This run uses the IHP SG13G2 PDK with a modified .lib file. The gates' delay, capacitance and power values were changed, so the results differ from those of the original IHP SG13G2. The other PDK files (.lef, .gds, wire RC) are unchanged.

==> config.mk <==
export PLATFORM = ihp-sg13g2
export DESIGN_NAME = pid_altitude_sequencer
export DESIGN_NICKNAME = d
export VERILOG_FILES = /design/src/rtl/pid_altitude_sequencer.sv
export SDC_FILE = /design/constraint.sdc
export NUM_CORES = 1
export LEC_CHECK = 0
export BUFFER_PORTS_ARGS = -buffer_cell sg13g2_buf_2
export CORE_MARGIN = 18
export CORE_UTILIZATION = 62
export DETAILED_ROUTE_END_ITERATION = 8
export GPL_TIMING_DRIVEN = 0
export LIB_FILES = /design/modified/sg13g2_stdcell_typ_1p20V_25C.lib
export PLACE_DENSITY_LB_ADDON = 0.12
export SLEW_MARGIN = 20
export SYNTH_ARGS = -nofsm -noshare
export SYNTH_HDL_FRONTEND = slang
export SYNTH_SLANG_ARGS = --single-unit
==> constraint.sdc <==
create_clock -name i_clk -period 7.6 [get_ports i_clk]
set_input_delay 0.38 -clock i_clk [delete_from_list [all_inputs] [get_ports i_clk]]
set_output_delay 0.38 -clock i_clk [all_outputs]
set_load 0.02 [all_outputs]
==> src/rtl/pid_altitude_sequencer.sv <==
// Fixed-rate altitude loop sequencer: tick -> sample request -> pid_altitude hand-off -> clamped throttle,
// with miss counting, hover failsafe and sticky overrun detection.
module pid_altitude_sequencer #(
  parameter int unsigned       TICK_DIV    = 1000000,
  parameter int unsigned       TIMEOUT_CYC = 500000,
  parameter int unsigned       PID_TO_CYC  = 4,
  parameter int unsigned       MAX_MISSES  = 3,
  parameter logic signed [14:0] HOVER_P    = 15'sd8268,
  parameter logic signed [14:0] P_MAX      = 15'sd12240
) (
  input  logic               i_clk,
  input  logic               i_reset,
  input  logic               i_enable,
  input  logic               i_cfg_valid,
  input  logic [7:0]         i_cfg_command,
  input  logic [7:0]         i_cfg_kp,
  output logic               o_meas_req,
  input  logic               i_meas_valid,
  input  logic signed [15:0] i_meas_data,
  output logic               o_pid_sink_data_valid,
  output logic signed [15:0] o_pid_sink_data,
  output logic [7:0]         o_pid_sink_command,
  output logic [7:0]         o_pid_sink_kp,
  input  logic               i_pid_source_valid,
  input  logic signed [14:0] i_pid_source_p,
  output logic               o_throttle_valid,
  output logic signed [14:0] o_throttle,
  output logic               o_failsafe,
  output logic               o_overrun
);

  typedef enum logic [2:0] {
    S_IDLE, S_WAIT_TICK, S_REQ, S_WAIT_MEAS, S_FEED, S_WAIT_PID, S_MISS
  } state_t;

  state_t r_state, w_next;

  logic [31:0]        r_tick_cnt;
  logic [31:0]        r_to_cnt;
  logic               r_tick_pend;
  logic               r_overrun;
  logic [7:0]         r_stage_cmd, r_stage_kp;
  logic [7:0]         r_act_cmd, r_act_kp;
  logic signed [15:0] r_sink_data;
  logic [7:0]         r_sink_cmd, r_sink_kp;
  logic signed [14:0] r_throttle;
  logic               r_throttle_valid;
  logic               r_failsafe;
  logic [7:0]         r_miss_cnt;

  logic               w_tick;
  logic [7:0]         w_miss_inc;
  logic signed [14:0] w_clamped;

  assign w_tick     = i_enable && (r_state != S_IDLE) && (r_tick_cnt == TICK_DIV - 1);
  assign w_miss_inc = (r_miss_cnt < 8'(MAX_MISSES)) ? r_miss_cnt + 8'd1 : r_miss_cnt;

  always_comb begin
    w_clamped = i_pid_source_p;
    if (i_pid_source_p[14]) begin
      w_clamped = '0;
    end else if (i_pid_source_p > P_MAX) begin
      w_clamped = P_MAX;
    end
  end

  always_ff @(posedge i_clk or posedge i_reset) begin
    if (i_reset) begin
      r_state <= S_IDLE;
    end else begin
      r_state <= w_next;
    end
  end

  // Dropping enable aborts from any state on the very next edge.
  always_comb begin
    w_next = r_state;
    if (!i_enable) begin
      w_next = S_IDLE;
    end else begin
      unique case (r_state)
        S_IDLE:      w_next = S_WAIT_TICK;
        S_WAIT_TICK: if (w_tick || r_tick_pend) w_next = S_REQ;
        S_REQ:       w_next = S_WAIT_MEAS;
        S_WAIT_MEAS: begin
          if (i_meas_valid) w_next = S_FEED;
          else if (r_to_cnt == TIMEOUT_CYC - 1) w_next = S_MISS;
        end
        S_FEED:      w_next = S_WAIT_PID;
        S_WAIT_PID: begin
          if (i_pid_source_valid) w_next = S_WAIT_TICK;
          else if (r_to_cnt == PID_TO_CYC - 1) w_next = S_MISS;
        end
        S_MISS:      w_next = S_WAIT_TICK;
        default:     w_next = S_IDLE;
      endcase
    end
  end

  // A tick that lands while busy is remembered once; a second one is a lost tick.
  always_ff @(posedge i_clk or posedge i_reset) begin
    if (i_reset) begin
      r_tick_cnt  <= '0;
      r_tick_pend <= 1'b0;
      r_overrun   <= 1'b0;
    end else if (!i_enable || r_state == S_IDLE) begin
      r_tick_cnt  <= '0;
      r_tick_pend <= 1'b0;
    end else begin
      r_tick_cnt <= (r_tick_cnt == TICK_DIV - 1) ? '0 : r_tick_cnt + 32'd1;
      if (r_state == S_WAIT_TICK) begin
        r_tick_pend <= 1'b0;
      end else if (w_tick) begin
        r_tick_pend <= 1'b1;
      end
      if (w_tick && r_tick_pend) begin
        r_overrun <= 1'b1;
      end
    end
  end

  always_ff @(posedge i_clk or posedge i_reset) begin
    if (i_reset) begin
      r_to_cnt <= '0;
    end else if (r_state == S_WAIT_MEAS || r_state == S_WAIT_PID) begin
      r_to_cnt <= r_to_cnt + 32'd1;
    end else begin
      r_to_cnt <= '0;
    end
  end

  // Sink values are frozen at capture so they stay stable from one FEED to the next.
  always_ff @(posedge i_clk or posedge i_reset) begin
    if (i_reset) begin
      r_stage_cmd <= '0;
      r_stage_kp  <= '0;
      r_act_cmd   <= '0;
      r_act_kp    <= '0;
      r_sink_data <= '0;
      r_sink_cmd  <= '0;
      r_sink_kp   <= '0;
    end else begin
      if (i_cfg_valid) begin
        r_stage_cmd <= i_cfg_command;
        r_stage_kp  <= i_cfg_kp;
      end
      if (r_state == S_WAIT_TICK && w_next == S_REQ) begin
        r_act_cmd <= r_stage_cmd;
        r_act_kp  <= r_stage_kp;
      end
      if (r_state == S_WAIT_MEAS && w_next == S_FEED) begin
        r_sink_data <= i_meas_data;
        r_sink_cmd  <= r_act_cmd;
        r_sink_kp   <= r_act_kp;
      end
    end
  end

  always_ff @(posedge i_clk or posedge i_reset) begin
    if (i_reset) begin
      r_throttle       <= HOVER_P;
      r_throttle_valid <= 1'b0;
      r_failsafe       <= 1'b0;
      r_miss_cnt       <= '0;
    end else begin
      r_throttle_valid <= 1'b0;
      if (!i_enable) begin
        if (r_state != S_IDLE) begin
          r_throttle       <= HOVER_P;
          r_throttle_valid <= 1'b1;
        end
      end else if (r_state == S_WAIT_PID && i_pid_source_valid) begin
        r_throttle       <= w_clamped;
        r_throttle_valid <= 1'b1;
        r_miss_cnt       <= '0;
        r_failsafe       <= 1'b0;
      end else if (r_state == S_MISS) begin
        r_miss_cnt <= w_miss_inc;
        if (w_miss_inc == 8'(MAX_MISSES)) begin
          r_throttle       <= HOVER_P;
          r_throttle_valid <= 1'b1;
          r_failsafe       <= 1'b1;
        end
      end
    end
  end

  assign o_meas_req            = (r_state == S_REQ);
  assign o_pid_sink_data_valid = (r_state == S_FEED);
  assign o_pid_sink_data       = r_sink_data;
  assign o_pid_sink_command    = r_sink_cmd;
  assign o_pid_sink_kp         = r_sink_kp;
  assign o_throttle_valid      = r_throttle_valid;
  assign o_throttle            = r_throttle;
  assign o_failsafe            = r_failsafe;
  assign o_overrun             = r_overrun;

endmodule

==> ihp-sg13g2_excerpts/config.mk <==
# Some lines of ihp-sg13g2/config.mk
# The design's config.mk overrides what is set with ?=.
export DONT_USE_CELLS += \
sg13g2_lgcp_1 \
sg13g2_sighold \
sg13g2_slgcp_1 \
sg13g2_dfrbp_2
export CORE_MARGIN ?= 17.5
export PLACE_DENSITY ?= 0.65
export MIN_ROUTING_LAYER    ?= Metal2
export MAX_ROUTING_LAYER    ?= Metal5
==> ihp-sg13g2_excerpts/tech.lef <==
# Some lines of ihp-sg13g2/lef/sg13g2_tech.lef
LAYER Metal2
  TYPE ROUTING ;
  DIRECTION VERTICAL ;
  PITCH 0.48 ;
  WIDTH 0.20 ;
END Metal2
LAYER Metal3
  TYPE ROUTING ;
  DIRECTION HORIZONTAL ;
  PITCH 0.42 ;
  WIDTH 0.20 ;
END Metal3
LAYER Metal4
  TYPE ROUTING ;
  DIRECTION VERTICAL ;
  PITCH 0.48 ;
  WIDTH 0.20 ;
END Metal4
LAYER Metal5
  TYPE ROUTING ;
  DIRECTION HORIZONTAL ;
  PITCH 0.42 ;
  WIDTH 0.20 ;
END Metal5
# Some lines of ihp-sg13g2/lef/sg13g2_stdcell.lef
SITE CoreSite
  CLASS CORE ;
  SIZE 0.48 BY 3.78 ;
END CoreSite
==> ihp-sg13g2_excerpts/setRC.tcl <==
# Some lines of ihp-sg13g2/setRC.tcl
# kohm/um and pF/um, for estimates until the routed wires are extracted.
set_layer_rc -layer Metal2 -resistance 2.53519E-03 -capacitance 1.69121E-04
set_layer_rc -layer Metal3 -resistance 1.54329E-03 -capacitance 1.82832E-04
set_layer_rc -layer Metal4 -resistance 6.31424E-04 -capacitance 1.66454E-04
set_layer_rc -layer Metal5 -resistance 6.84051E-04 -capacitance 8.57431E-05
set_wire_rc -signal -resistance 2.07259E-03 -capacitance 1.73072E-04
set_wire_rc -clock -resistance 2.48603E-03 -capacitance 1.44812E-04
==> ihp-sg13g2_excerpts/modified/cells.lib <==
/* modified .lib (not the original values) */
/* An excerpt, not the whole library; the values are the modified ones that the flow read. Cells:
   for some kinds of gate, the type with the most total area after synthesis (run 1). Some cells of
   the worst setup path after synthesis (run 1) are included. Some of that path's arcs have their
   delay table, with only the index points near the path's slews and loads. Of an arc's conditions,
   only those that set its delay on the path are kept. Further tables are examples, with their first
   few index points only. Everything else is left out. */
/* /design/modified/sg13g2_stdcell_typ_1p20V_25C.lib (modified) */
library (sg13g2_stdcell_typ_1p20V_25C) {
  delay_model : table_lookup;
  capacitive_load_unit (1,pf);
  leakage_power_unit : "1pW";
  time_unit : "1ns";
  voltage_unit : "1V";
  nom_voltage : 1.2;
  power_lut_template (POWER_7x7ds1) {
    variable_1 : input_transition_time;
    variable_2 : total_output_net_capacitance;
  }
  lu_table_template (TIMING_DELAY_7x7ds1) {
    variable_1 : input_net_transition;
    variable_2 : total_output_net_capacitance;
  }
  power_lut_template (passive_POWER_7x1ds1) {
    variable_1 : input_transition_time;
  }
  cell (sg13g2_a21o_1) {
    area : 12.7008;
    cell_leakage_power : 264.354;
    pin (X) {
      direction : "output";
      function : "((A1*A2)+B1)";
      timing () {
        related_pin : "A1";
        timing_sense : positive_unate;
        timing_type : combinational;
        cell_rise (TIMING_DELAY_7x7ds1) {
          index_1 ("0.0186, 0.0966, 0.174");
          index_2 ("0.001, 0.0234, 0.039");
          values ( \
            "0.0589612, 0.110566, 0.142695", \
            "0.0851494, 0.136845, 0.168959", \
            "0.103709, 0.156224, 0.188363" \
          );
        }
      }
    }
    pin (A1) {
      direction : "input";
      capacitance : 0.00222842;
    }
    pin (A2) {
      direction : "input";
      capacitance : 0.00230202;
    }
    pin (B1) {
      direction : "input";
      capacitance : 0.00215794;
    }
  }
  cell (sg13g2_and2_1) {
    area : 9.072;
    cell_leakage_power : 229.809;
    pin (X) {
      direction : "output";
      function : "(A*B)";
      timing () {
        related_pin : "A";
        timing_sense : positive_unate;
        timing_type : combinational;
        cell_rise (TIMING_DELAY_7x7ds1) {
          index_1 ("0.0186, 0.0966");
          index_2 ("0.001, 0.0234, 0.039");
          values ( \
            "0.0470712, 0.0959082, 0.126937", \
            "0.0699259, 0.119454, 0.150429" \
          );
        }
      }
    }
    pin (A) {
      direction : "input";
      capacitance : 0.00266969;
    }
    pin (B) {
      direction : "input";
      capacitance : 0.00266293;
    }
  }
  cell (sg13g2_buf_1) {
    area : 7.2576;
    cell_leakage_power : 309.991;
    pin (X) {
      direction : "output";
      function : "A";
    }
    pin (A) {
      direction : "input";
      capacitance : 0.00160701;
    }
  }
  cell (sg13g2_buf_16) {
    area : 45.36;
    pin (X) {
      direction : "output";
      function : "A";
      timing () {
        related_pin : "A";
        timing_sense : positive_unate;
        timing_type : combinational;
        cell_rise (TIMING_DELAY_7x7ds1) {
          index_1 ("0.0186, 0.0966");
          index_2 ("0.001, 0.3744");
          values ( \
            "0.0425369, 0.0987559", \
            "0.0711436, 0.12827" \
          );
        }
      }
    }
    pin (A) {
      direction : "input";
      capacitance : 0.0121054;
    }
  }
  cell (sg13g2_dfrbpq_1) {
    area : 48.9888;
    cell_leakage_power : 934.244;
    pin (Q) {
      direction : "output";
      function : "IQ";
      timing () {
        related_pin : "CLK";
        timing_sense : non_unate;
        timing_type : rising_edge;
        cell_rise (TIMING_DELAY_7x7ds1) {
          index_1 ("0.0186, 0.0966");
          index_2 ("0.001, 0.0234, 0.039");
          values ( \
            "0.143807, 0.203832, 0.243682", \
            "0.178372, 0.238926, 0.278883" \
          );
        }
      }
    }
    pin (CLK) {
      direction : "input";
      capacitance : 0.00282507;
      internal_power () {
        rise_power (passive_POWER_7x1ds1) {
          index_1 ("0.0186, 0.0966");
          values ( \
            "0.00950025, 0.00916803" \
          );
        }
      }
    }
    pin (D) {
      direction : "input";
      capacitance : 0.00144801;
    }
    pin (RESET_B) {
      direction : "input";
      capacitance : 0.00518839;
    }
    ff (IQ,IQN) {
      clear : "RESET_B'";
      clocked_on : "CLK";
      next_state : "D";
    }
  }
  cell (sg13g2_inv_1) {
    area : 5.4432;
    cell_leakage_power : 119.076;
    pin (Y) {
      direction : "output";
      function : "!(A)";
      timing () {
        related_pin : "A";
        timing_sense : negative_unate;
        timing_type : combinational;
        cell_rise (TIMING_DELAY_7x7ds1) {
          index_1 ("0.0186, 0.0966, 0.174");
          index_2 ("0.001, 0.0234");
          values ( \
            "0.0205647, 0.0848969", \
            "0.0398334, 0.127379", \
            "0.0494593, 0.16103" \
          );
        }
      }
    }
    pin (A) {
      direction : "input";
      capacitance : 0.00229396;
    }
  }
  cell (sg13g2_mux2_1) {
    area : 18.144;
    cell_leakage_power : 359.655;
    pin (X) {
      direction : "output";
      function : "(!S*A0)+(S*A1)";
      timing () {
        related_pin : "S";
        timing_sense : negative_unate;
        timing_type : combinational;
        when : "(A0 * !A1)";
        cell_fall (TIMING_DELAY_7x7ds1) {
          index_1 ("0.0186, 0.0966");
          index_2 ("0.001, 0.0234, 0.039");
          values ( \
            "0.148309, 0.219012, 0.257668", \
            "0.184031, 0.254657, 0.293443" \
          );
        }
      }
      internal_power () {
        related_pin : "S";
        rise_power (POWER_7x7ds1) {
          index_1 ("0.0186, 0.0966, 0.174");
          index_2 ("0.001, 0.0234, 0.039");
          values ( \
            "0.00762449, 0.00794419, 0.00796729", \
            "0.00754776, 0.00785125, 0.00790031", \
            "0.00752155, 0.00776557, 0.00781732" \
          );
        }
      }
    }
    pin (A0) {
      direction : "input";
      capacitance : 0.00219663;
    }
    pin (A1) {
      direction : "input";
      capacitance : 0.00227884;
    }
    pin (S) {
      direction : "input";
      capacitance : 0.00398974;
    }
  }
  cell (sg13g2_nand2_1) {
    area : 7.2576;
    cell_leakage_power : 143.805;
    pin (Y) {
      direction : "output";
      function : "!(A*B)";
    }
    pin (A) {
      direction : "input";
      capacitance : 0.00291479;
    }
    pin (B) {
      direction : "input";
      capacitance : 0.0030079;
    }
  }
  cell (sg13g2_nand2b_1) {
    area : 9.072;
    pin (Y) {
      direction : "output";
      function : "!(!A_N*B)";
      timing () {
        related_pin : "A_N";
        timing_sense : positive_unate;
        timing_type : combinational;
        cell_rise (TIMING_DELAY_7x7ds1) {
          index_1 ("0.0186, 0.0966");
          index_2 ("0.001, 0.0234");
          values ( \
            "0.0468809, 0.105807", \
            "0.076897, 0.136336" \
          );
        }
      }
    }
    pin (A_N) {
      direction : "input";
      capacitance : 0.0022646;
    }
    pin (B) {
      direction : "input";
      capacitance : 0.00305562;
    }
  }
  cell (sg13g2_nand3_1) {
    area : 9.072;
    pin (Y) {
      direction : "output";
      function : "!(A*B*C)";
      timing () {
        related_pin : "A";
        timing_sense : negative_unate;
        timing_type : combinational;
        cell_fall (TIMING_DELAY_7x7ds1) {
          index_1 ("0.0186, 0.0966");
          index_2 ("0.001, 0.0234");
          values ( \
            "0.0395366, 0.162219", \
            "0.0624785, 0.195373" \
          );
        }
      }
    }
    pin (A) {
      direction : "input";
      capacitance : 0.00290857;
    }
    pin (B) {
      direction : "input";
      capacitance : 0.00303958;
    }
    pin (C) {
      direction : "input";
      capacitance : 0.00300896;
    }
  }
  cell (sg13g2_nor2_1) {
    area : 7.2576;
    cell_leakage_power : 163.359;
    pin (Y) {
      direction : "output";
      function : "!(A+B)";
      internal_power () {
        related_pin : "B";
        rise_power (POWER_7x7ds1) {
          index_1 ("0.0186, 0.0966, 0.174");
          index_2 ("0.001, 0.0234");
          values ( \
            "0.00337084, 0.00400132", \
            "0.00324495, 0.00361909", \
            "0.00347749, 0.00358571" \
          );
        }
      }
    }
    pin (A) {
      direction : "input";
      capacitance : 0.00212848;
    }
    pin (B) {
      direction : "input";
      capacitance : 0.00204334;
    }
  }
  cell (sg13g2_nor4_2) {
    area : 21.7728;
    pin (Y) {
      direction : "output";
      function : "!(A+B+C+D)";
      timing () {
        related_pin : "C";
        timing_sense : negative_unate;
        timing_type : combinational;
        cell_rise (TIMING_DELAY_7x7ds1) {
          index_1 ("0.0186, 0.0966");
          index_2 ("0.001, 0.0468");
          values ( \
            "0.0722768, 0.28954", \
            "0.0909804, 0.310177" \
          );
        }
      }
    }
    pin (A) {
      direction : "input";
      capacitance : 0.00403122;
    }
    pin (B) {
      direction : "input";
      capacitance : 0.00400201;
    }
    pin (C) {
      direction : "input";
      capacitance : 0.00397044;
    }
    pin (D) {
      direction : "input";
      capacitance : 0.00387378;
    }
  }
  cell (sg13g2_o21ai_1) {
    area : 9.072;
    cell_leakage_power : 345.727;
    pin (Y) {
      direction : "output";
      function : "!((A1+A2)*B1)";
      timing () {
        related_pin : "A1";
        timing_sense : negative_unate;
        timing_type : combinational;
        cell_rise (TIMING_DELAY_7x7ds1) {
          index_1 ("0.0186, 0.0966, 0.174");
          index_2 ("0.001, 0.0234");
          values ( \
            "0.0454522, 0.152066", \
            "0.0648368, 0.174102", \
            "0.0774411, 0.19296" \
          );
        }
      }
    }
    pin (A1) {
      direction : "input";
      capacitance : 0.00249495;
    }
    pin (A2) {
      direction : "input";
      capacitance : 0.00247204;
    }
    pin (B1) {
      direction : "input";
      capacitance : 0.00237513;
    }
  }
  cell (sg13g2_or4_1) {
    area : 14.5152;
    cell_leakage_power : 172.512;
    pin (X) {
      direction : "output";
      function : "(A+B+C+D)";
      timing () {
        related_pin : "A";
        timing_sense : positive_unate;
        timing_type : combinational;
        cell_fall (TIMING_DELAY_7x7ds1) {
          index_1 ("0.0186, 0.0966, 0.174");
          index_2 ("0.001, 0.0234");
          values ( \
            "0.21241, 0.311553", \
            "0.242261, 0.34138", \
            "0.263795, 0.363627" \
          );
        }
      }
    }
    pin (A) {
      direction : "input";
      capacitance : 0.00225143;
    }
    pin (B) {
      direction : "input";
      capacitance : 0.00217252;
    }
    pin (C) {
      direction : "input";
      capacitance : 0.00214402;
    }
    pin (D) {
      direction : "input";
      capacitance : 0.00207259;
    }
  }
  cell (sg13g2_tielo) {
    area : 7.2576;
    cell_leakage_power : 111.647;
    pin (L_LO) {
      direction : "output";
      function : "0";
    }
  }
  cell (sg13g2_xor2_1) {
    area : 14.5152;
    cell_leakage_power : 256.896;
    pin (X) {
      direction : "output";
      function : "(A^B)";
      timing () {
        related_pin : "A";
        timing_sense : non_unate;
        timing_type : combinational;
        cell_rise (TIMING_DELAY_7x7ds1) {
          index_1 ("0.0186, 0.0966");
          index_2 ("0.001, 0.0234");
          values ( \
            "0.0616625, 0.2002", \
            "0.0917066, 0.234955" \
          );
        }
      }
    }
    pin (A) {
      direction : "input";
      capacitance : 0.00626234;
    }
    pin (B) {
      direction : "input";
      capacitance : 0.00559781;
    }
  }
}
(results with the modified .lib)
# Cells and area after synthesis (run 1), for the excerpt's cell types
# synth_cells_by_type
lib_cell,n,total_area_um2
dfrbpq_1,157,7691.2
mux2_1,66,1197.5
nor2_1,84,609.6
xor2_1,37,537.1
buf_1,41,297.6
nand2_1,30,217.7
nand3_1,21,190.5
buf_16,4,181.4
and2_1,19,172.4
inv_1,24,130.6
o21ai_1,13,117.9
or4_1,8,116.1
nor4_2,4,87.1
a21o_1,6,76.2
nand2b_1,5,45.4
tielo,1,7.3
other types (18),126,1525.7
total,646,13201.3

# Slew, load and delay along the worst setup path after synthesis (run 1)
# Ideal clock, no wire load.
# synth_path_start
path_type,input -> register
port_arrival_ns,0.3800
# synth_path_arcs
lib_cell,arc,edge_in_out,input_transition_ns,load_cap_pF,cell_delay_ns,out_arrival_ns
buf_1,A to X,fall to fall,0.0000,0.0129,0.0562,0.4362
or4_1,A to X,fall to fall,0.0370,0.0040,0.2325,0.6687
nor4_2,C to Y,fall to rise,0.0514,0.0050,0.0993,0.7680
nand2b_1,A_N to Y,rise to rise,0.0853,0.0056,0.0847,0.8527
nand3_1,A to Y,rise to fall,0.0377,0.0062,0.0742,0.9270
nor4_2,C to Y,fall to rise,0.0701,0.0062,0.1094,1.0363
buf_8,A to X,rise to rise,0.0929,0.0450,0.0831,1.1195
buf_16,A to X,rise to rise,0.0293,0.0403,0.0524,1.1719
mux2_1,S to X,rise to fall,0.0186,0.0015,0.1498,1.3216
# synth_path_end
t_arrival_ns,1.3216
required_time_ns,7.4870
setup_slack_ns,6.1654

(results with the modified .lib)
==> results of run 1 <==
==> sequential cells by signal (all words and copies together), names as in the netlist <==
name / cells
o_pid_sink_data: 16
r_state: 3
r_miss_cnt: 8
o_throttle_valid: 1
r_to_cnt: 32
o_throttle: 14
r_act_cmd: 8
o_pid_sink_command: 8
o_failsafe: 1
r_act_kp: 8
r_stage_cmd: 8
r_tick_cnt: 32
o_overrun: 1
r_tick_pend: 1
r_stage_kp: 8
o_pid_sink_kp: 8
==> critical path, stage by stage (launching register included) <==
cell and delay [ns]:
dfrbpq_1 0.16, buf_8 0.06, or4_1 0.25, or4_1 0.23, nor4_2 0.14, nand2b_1 0.11
nand3_1 0.10, nor4_2 0.12, buf_8 0.09, buf_16 0.05, buf_1 0.15, mux2_1 0.22
==> cell families after synthesis <==
family          count (synthesis)  share of synthesized area [%]
simple gates                  240                           16.8
buf+inv                        90                           6.75
flops                         157                           58.3
mux                            66                           9.07
compound gates                 32                           2.49
other cells                     1                         0.0550
xor+xnor                       60                           6.60
==> final timing paths <==
kind	start	end
setup reg to reg	r_to_cnt[8]	o_pid_sink_data[11]
max in group asynchronous	i_reset	r_tick_cnt[6]
setup / recovery	r_to_cnt[8]	o_pid_sink_data[11]
hold / removal	r_miss_cnt[4]	r_miss_cnt[4]
min in group asynchronous	i_reset	r_to_cnt[6]
hold reg to reg	r_miss_cnt[4]	r_miss_cnt[4]
==> placed cells by master, fill, tap and decap left out, types with 6 or more instances in the layout <==
master	count
xor2_1	37
nor4_1	11
nand4_1	20
or4_1	8
a21o_1	6
buf_2	111
nor2_1	84
a21oi_1	6
and4_1	10
mux2_1	66
dfrbpq_1	157
nand2_1	30
xnor2_1	23
or2_1	9
buf_1	82
and2_1	19
inv_1	24
nor3_1	6
o21ai_1	13
buf_16	20
nand3_1	21
buf_8	37
a22oi_1	6
buf_4	9
==> final cells by class <==
type	instances	area share (%)
Multi-Input combinational cell	398	28.9
Clock buffer	52	9.70
Inverter	24	0.819
Timing Repair Buffer	141	7.55
Buffer	66	4.77
Sequential cell	157	48.2
Tie cell	1	0.0455
==> power by group <==
| group | switching, uW | internal (uW) |
|---|---|---|
| Clock | 244 | 838 |
| Sequential | 2.57 | 971 |
| Combinational | 22.3 | 20.3 |
==> routing by layer <==
metal	GRT usage, %	routed length (um)	vias up
Metal5	0	0	-
Metal4	0.245	601	0
Metal3	13.8	9580	83
Metal2	25.2	12400	2356
Metal1	-	-	2665
==> metrics by stage <==
stage	worst slack (ns)	instances	hold slack, ns
3_3_place_gp	3.49	746	0.225
4_1_cts	5.80	839	0.235
3_5_place_dp	5.78	787	0.230
6_report	5.81	839	0.236
2_1_floorplan	4.34	646	0.217
5_1_grt	5.70	839	0.237
==> metrics.yaml, run 1 <==
power:
  finalPower_uw: 2100
  power.static_leakage_uw: 0.901
  power_density_mw_per_mm2: 132
  ir_worst_vdd_uv: 1740
synth:
  syn_avg_cell_area_um2: 20.4
  ys_ff_latch: 157
  post-synth-top-count-cell: "dfrbpq_1"
  yosysSeqAreaShare_pct: 58.3
  netlist_instances: 646
  ys.flop_type: "dfrbpq_1"
  synthesis.nets: 699
  ys_top_cells_by_area: "dfrbpq_1 58%, mux2_1 9.1%, nor2_1 4.6%"
  syn-cell-area_mm2: 0.0132
  yosysTopAreaCellShare_pct: 58.3
  synth_commonest_cells: "157 x dfrbpq_1, 84 x nor2_1, 66 x mux2_1"
  yosys_warnings: 1
  synth.largest_area_cell: "dfrbpq_1"
  synthDistinctLibCells: 34
floorplan:
  nWellTaps: 0
  initial_core_util_pct: 63.2
  core-area_mm2: 0.0209
  die_area_mm2: 0.0331
  die_h_um: 182
  ioPinCount: 105
  die_w_um: 182
  num_rows: 38
drt:
  vias: 5104
  ant_nets: 0
  via_per_inst: 6.08
  drt_drc_violations_left: 0
  drt_iter0_markers: 305
  wl_per_cell_um: 26.9
  drtPass1Iterations: 5
  wirelength_um: 22600
clocking:
  clock_latency_ns: 0.23
  clockBufferDepth: 3
  root_buffer: "buf_8"
  cts_setup_buffers: 0
  cts-resized-gates: 0
  h-tree-depth: 5
  cts.clk_slew.worst_paths_ns: 0.02
  hold_buffers: 0
  cts_inserted_buffers: 49
  cts_tree: "built"
  cts_sinks: 157
outcome:
  violations: "fanout limit"
  status: "complete, but fails checks"
critical_path:
  cp-start-kind: "flip-flop"
  reg2regPathDepth: 11
  required_ns: 7.72
  cp-end-kind: "flip-flop"
  r2r_setup_slack_ns: 5.81
  path_class: "reg2reg"
  worst-path-max-fanout: 8
  arrival_ns: 1.91
hold_path:
  hold_class: "reg2reg"
  hold_path_depth: 1
sta:
  max_slew.worst_pin.slew_ns: 0.258
  rsz0062_at_grt: "false"
  relSlewSlack_pct: 89.7
  finalCritPeriodShare_pct: 23.6
  tns_ns: 0
  fin_crit_ns: 1.79
  finalSetupViolCount: 0
  hold_viol: 0
  timing.fmax_mhz: 558
  drv_fanout: 1
  maxSlewViolCount: 0
  clock_skew_ns: 0.00423
global_routing:
  grtUsageTotal_pct: 9.47
  antenna_found_initial: 0
  grt_max_degree: 17
  gr-total-overflow: 0
  grt_pass1_wl_um: 36600
  grt_pass1_vias: 5494
place:
  placed_area_mm2: 0.0144
  io_buffers: 100
  gp_congestion: 0.550
  dp.final_hpwl_um: 16900
flow_run:
  maxCapViolations: 0
cells_and_area:
  synthToLayoutAreaGrowth_pct: 20.8
  multi_input_area_mm2: 0.00461
  drive_above_1_share_pct: 21.8
  final_area_mm2: 0.0160
  antennaDiodeCount: 0
  final-seq-area_mm2: 0.00769
  final_core_util_pct: 76.4
  fin_nets: 891
  nFillCells: 809
Power figures use the tool's default switching activity.
==> run 2: changes to the inputs <==
--- a/config.mk
+++ b/config.mk
@@ -7,7 +7,7 @@
 export LEC_CHECK = 0
 export BUFFER_PORTS_ARGS = -buffer_cell sg13g2_buf_2
 export CORE_MARGIN = 18
-export CORE_UTILIZATION = 62
+export CORE_UTILIZATION = 57
 export DETAILED_ROUTE_END_ITERATION = 8
 export GPL_TIMING_DRIVEN = 0
 export LIB_FILES = /design/modified/sg13g2_stdcell_typ_1p20V_25C.lib
==> constraint.sdc (replaced) <==
create_clock -name i_clk -period 1.65 [get_ports i_clk]
set_input_delay 0.0825 -clock i_clk [delete_from_list [all_inputs] [get_ports i_clk]]
set_output_delay 0.0825 -clock i_clk [all_outputs]
set_load 0.02 [all_outputs]
(results with the modified .lib)
==> metrics.yaml, run 2 (same netlist as run 1, synthesis figures left out) <==
floorplan:
  die_area_mm2: 0.0354  # +7.0%
  ioPinCount: 105  # unchanged
  die_h_um: 188  # +3.4%
  die_w_um: 188  # +3.4%
  num_rows: 40  # +5.3%
  nWellTaps: 0  # unchanged
  core-area_mm2: 0.0229  # +9.8%
  initial_core_util_pct: 57.6  # -5.6 points
place:
  dp.final_hpwl_um: 17000  # +0.38%
  placed_cells: 789  # +0.25%
  io_buffers: 100  # unchanged
  gp_congestion: 0.569  # +3.4%
  place_ws_ns: -0.0859  # -5.87 ns
critical_path:
  path_class: "reg2reg"
  cpMostUsedCell: "buf_8"
  cp-start-kind: "flip-flop"
  worst-path-max-fanout: 8  # unchanged
  cp-end-kind: "flip-flop"
  crit_chain: "buf_8 > or4_1 > or4_1 > nor4_2 > nand2b_1 > nand3_1 > nor4_2 > buf_8 > buf_16 > buf_8 > mux2_1"
  path_buf_inv: 4  # unchanged
  path_delay_family: "simple AND/OR/NAND/NOR gates"
  required_ns: 1.77  # -5.95 ns
  r2r_setup_slack_ns: 0.05  # -5.76 ns
  cpMaxStageDelayCell: "or4_1"
  arrival_ns: 1.73  # -0.18 ns
  cp_slowest_stage_delay_ns: 0.22  # -0.03 ns
drt:
  wirelength_um: 23800  # +5.6%
  metal2Wirelength_um: 13300  # +7.3%
  wl_metal3_um: 10100  # +5.8%
  drt_iter0_markers: 293  # -3.9%
  ant_nets: 0  # unchanged
  via_per_inst: 6.06  # -0.36%
  drt_drc_violations_left: 0  # unchanged
  wl_per_cell_um: 27.6  # +2.4%
  dr_wl_metal4_um: 391  # -35%
  drtPass1Iterations: 4  # -1
  vias: 5243  # +2.7%
sta:
  clock_skew_ns: 0.00606  # +0.00183 ns
  hold_viol: 0  # unchanged
  timing.fmax_mhz: 624  # +12%
  fin_crit_ns: 1.60  # -0.191 ns
  drv_fanout: 1  # unchanged
  fin_ws_ns: 0.0486  # -5.76 ns
  maxSlewViolCount: 0  # unchanged
  relSlewSlack_pct: 89.6  # -0.090 points
  finalSetupViolCount: 0  # unchanged
  timing.hold.ws_ns: 0.0205  # -0.216 ns
  finalCritPeriodShare_pct: 97.1  # +73 points
  max_slew.worst_pin.slew_ns: 0.260  # +0.00227 ns
cells_and_area:
  synthToLayoutAreaGrowth_pct: 23.8
  final_core_util_pct: 71.3  # -5.1 points
  antennaDiodeCount: 0  # unchanged
  final_cell_mix: "157 x dfrbpq_1, 114 x buf_2, 90 x buf_1"
  fin_nets: 917  # +2.9%
  final_common_cell: "dfrbpq_1"
  drive_above_1_share_pct: 22.2  # +0.38 points
  stdcell_count: 865  # +3.1%
clocking:
  root_buffer: "buf_8"
  cts_tree: "built"
  cts_inserted_buffers: 49  # unchanged
  cts_sinks: 157  # unchanged
  cts.clk_slew.worst_paths_ns: 0.02  # about the same
  clock_latency_ns: 0.24  # about the same
  h-tree-depth: 5  # unchanged
  clockBufferDepth: 3  # unchanged
global_routing:
  grt_max_degree: 17  # unchanged
  grtUsageTotal_pct: 8.97  # -0.50 points
  grt_pass1_wl_um: 37500  # +2.5%
  antenna_found_initial: 0  # unchanged
  gr-total-overflow: 0  # unchanged
  grt_pass1_vias: 5609  # +2.1%
power:
  power.static_leakage_uw: 1.11  # +23%
  finalPower_uw: 9720  # +360%
  ir_worst_vdd_uv: 7650  # +340%
  power_density_mw_per_mm2: 594  # +350%
hold_path:
  hold_class: "in2reg"
flow_run:
  maxCapViolations: 0  # unchanged
outcome:
  status: "complete, but fails checks"
  violations: "fanout limit"
-- run 2: through the flow --
stage,instance area (um2),TNS (ns)
after global routing,16300,-0.0656
final,16300,0
after global placement,14100,-71.76
after CTS,16200,0
after floorplan,13200,0
after detailed placement,14400,-1.63
-- run 2: final timing paths --
kind / start / end / depth (start not counted)
max reg2reg: r_to_cnt[16] / o_pid_sink_data[6] / 11
min: i_meas_data[14] / o_pid_sink_data[14] / 2
max: r_to_cnt[16] / o_pid_sink_data[6] / 11
min reg2reg: r_miss_cnt[5] / r_miss_cnt[5] / 1
max in group asynchronous: i_reset / o_pid_sink_data[12] / 6
min in group asynchronous: i_reset / r_to_cnt[3] / 3
-- run 2: what timing repair did --
item,CTS,global route
setup buffers,1,12
endpoints found under the hold margin,9,2
pin swaps,1,8
gates cloned,0,0
gates resized for setup,5,13
setup endpoints to repair,32,32
hold buffers,10,2
-- run 2: routing by layer --
layer   GRT usage (%)  part of all wire (%)  vias up
Metal5              0                     0        -
Metal4         0.0377                   1.6        2
Metal3           13.7                    43       88
Metal2           23.2                    56     2431
Metal1              -                     -     2722
-- run 2: layout make-up --
class / instances / area [um2]
Multi-Input combinational cell: 398 / 4630
Tie cell: 1 / 7.26
Clock buffer: 52 / 1550
Inverter: 24 / 132
Timing Repair Buffer: 168 / 1600
Buffer: 65 / 733
Fill cell: 978 / 6590
Sequential cell: 157 / 7690
-- run 2: where the power goes --
| group | switching, uW | internal (uW) |
|---|---|---|
| clock | 1150 | 3860 |
| combinational | 110 | 114 |
| sequential | 12.0 | 4470 |
| total | 1270 | 8450 |
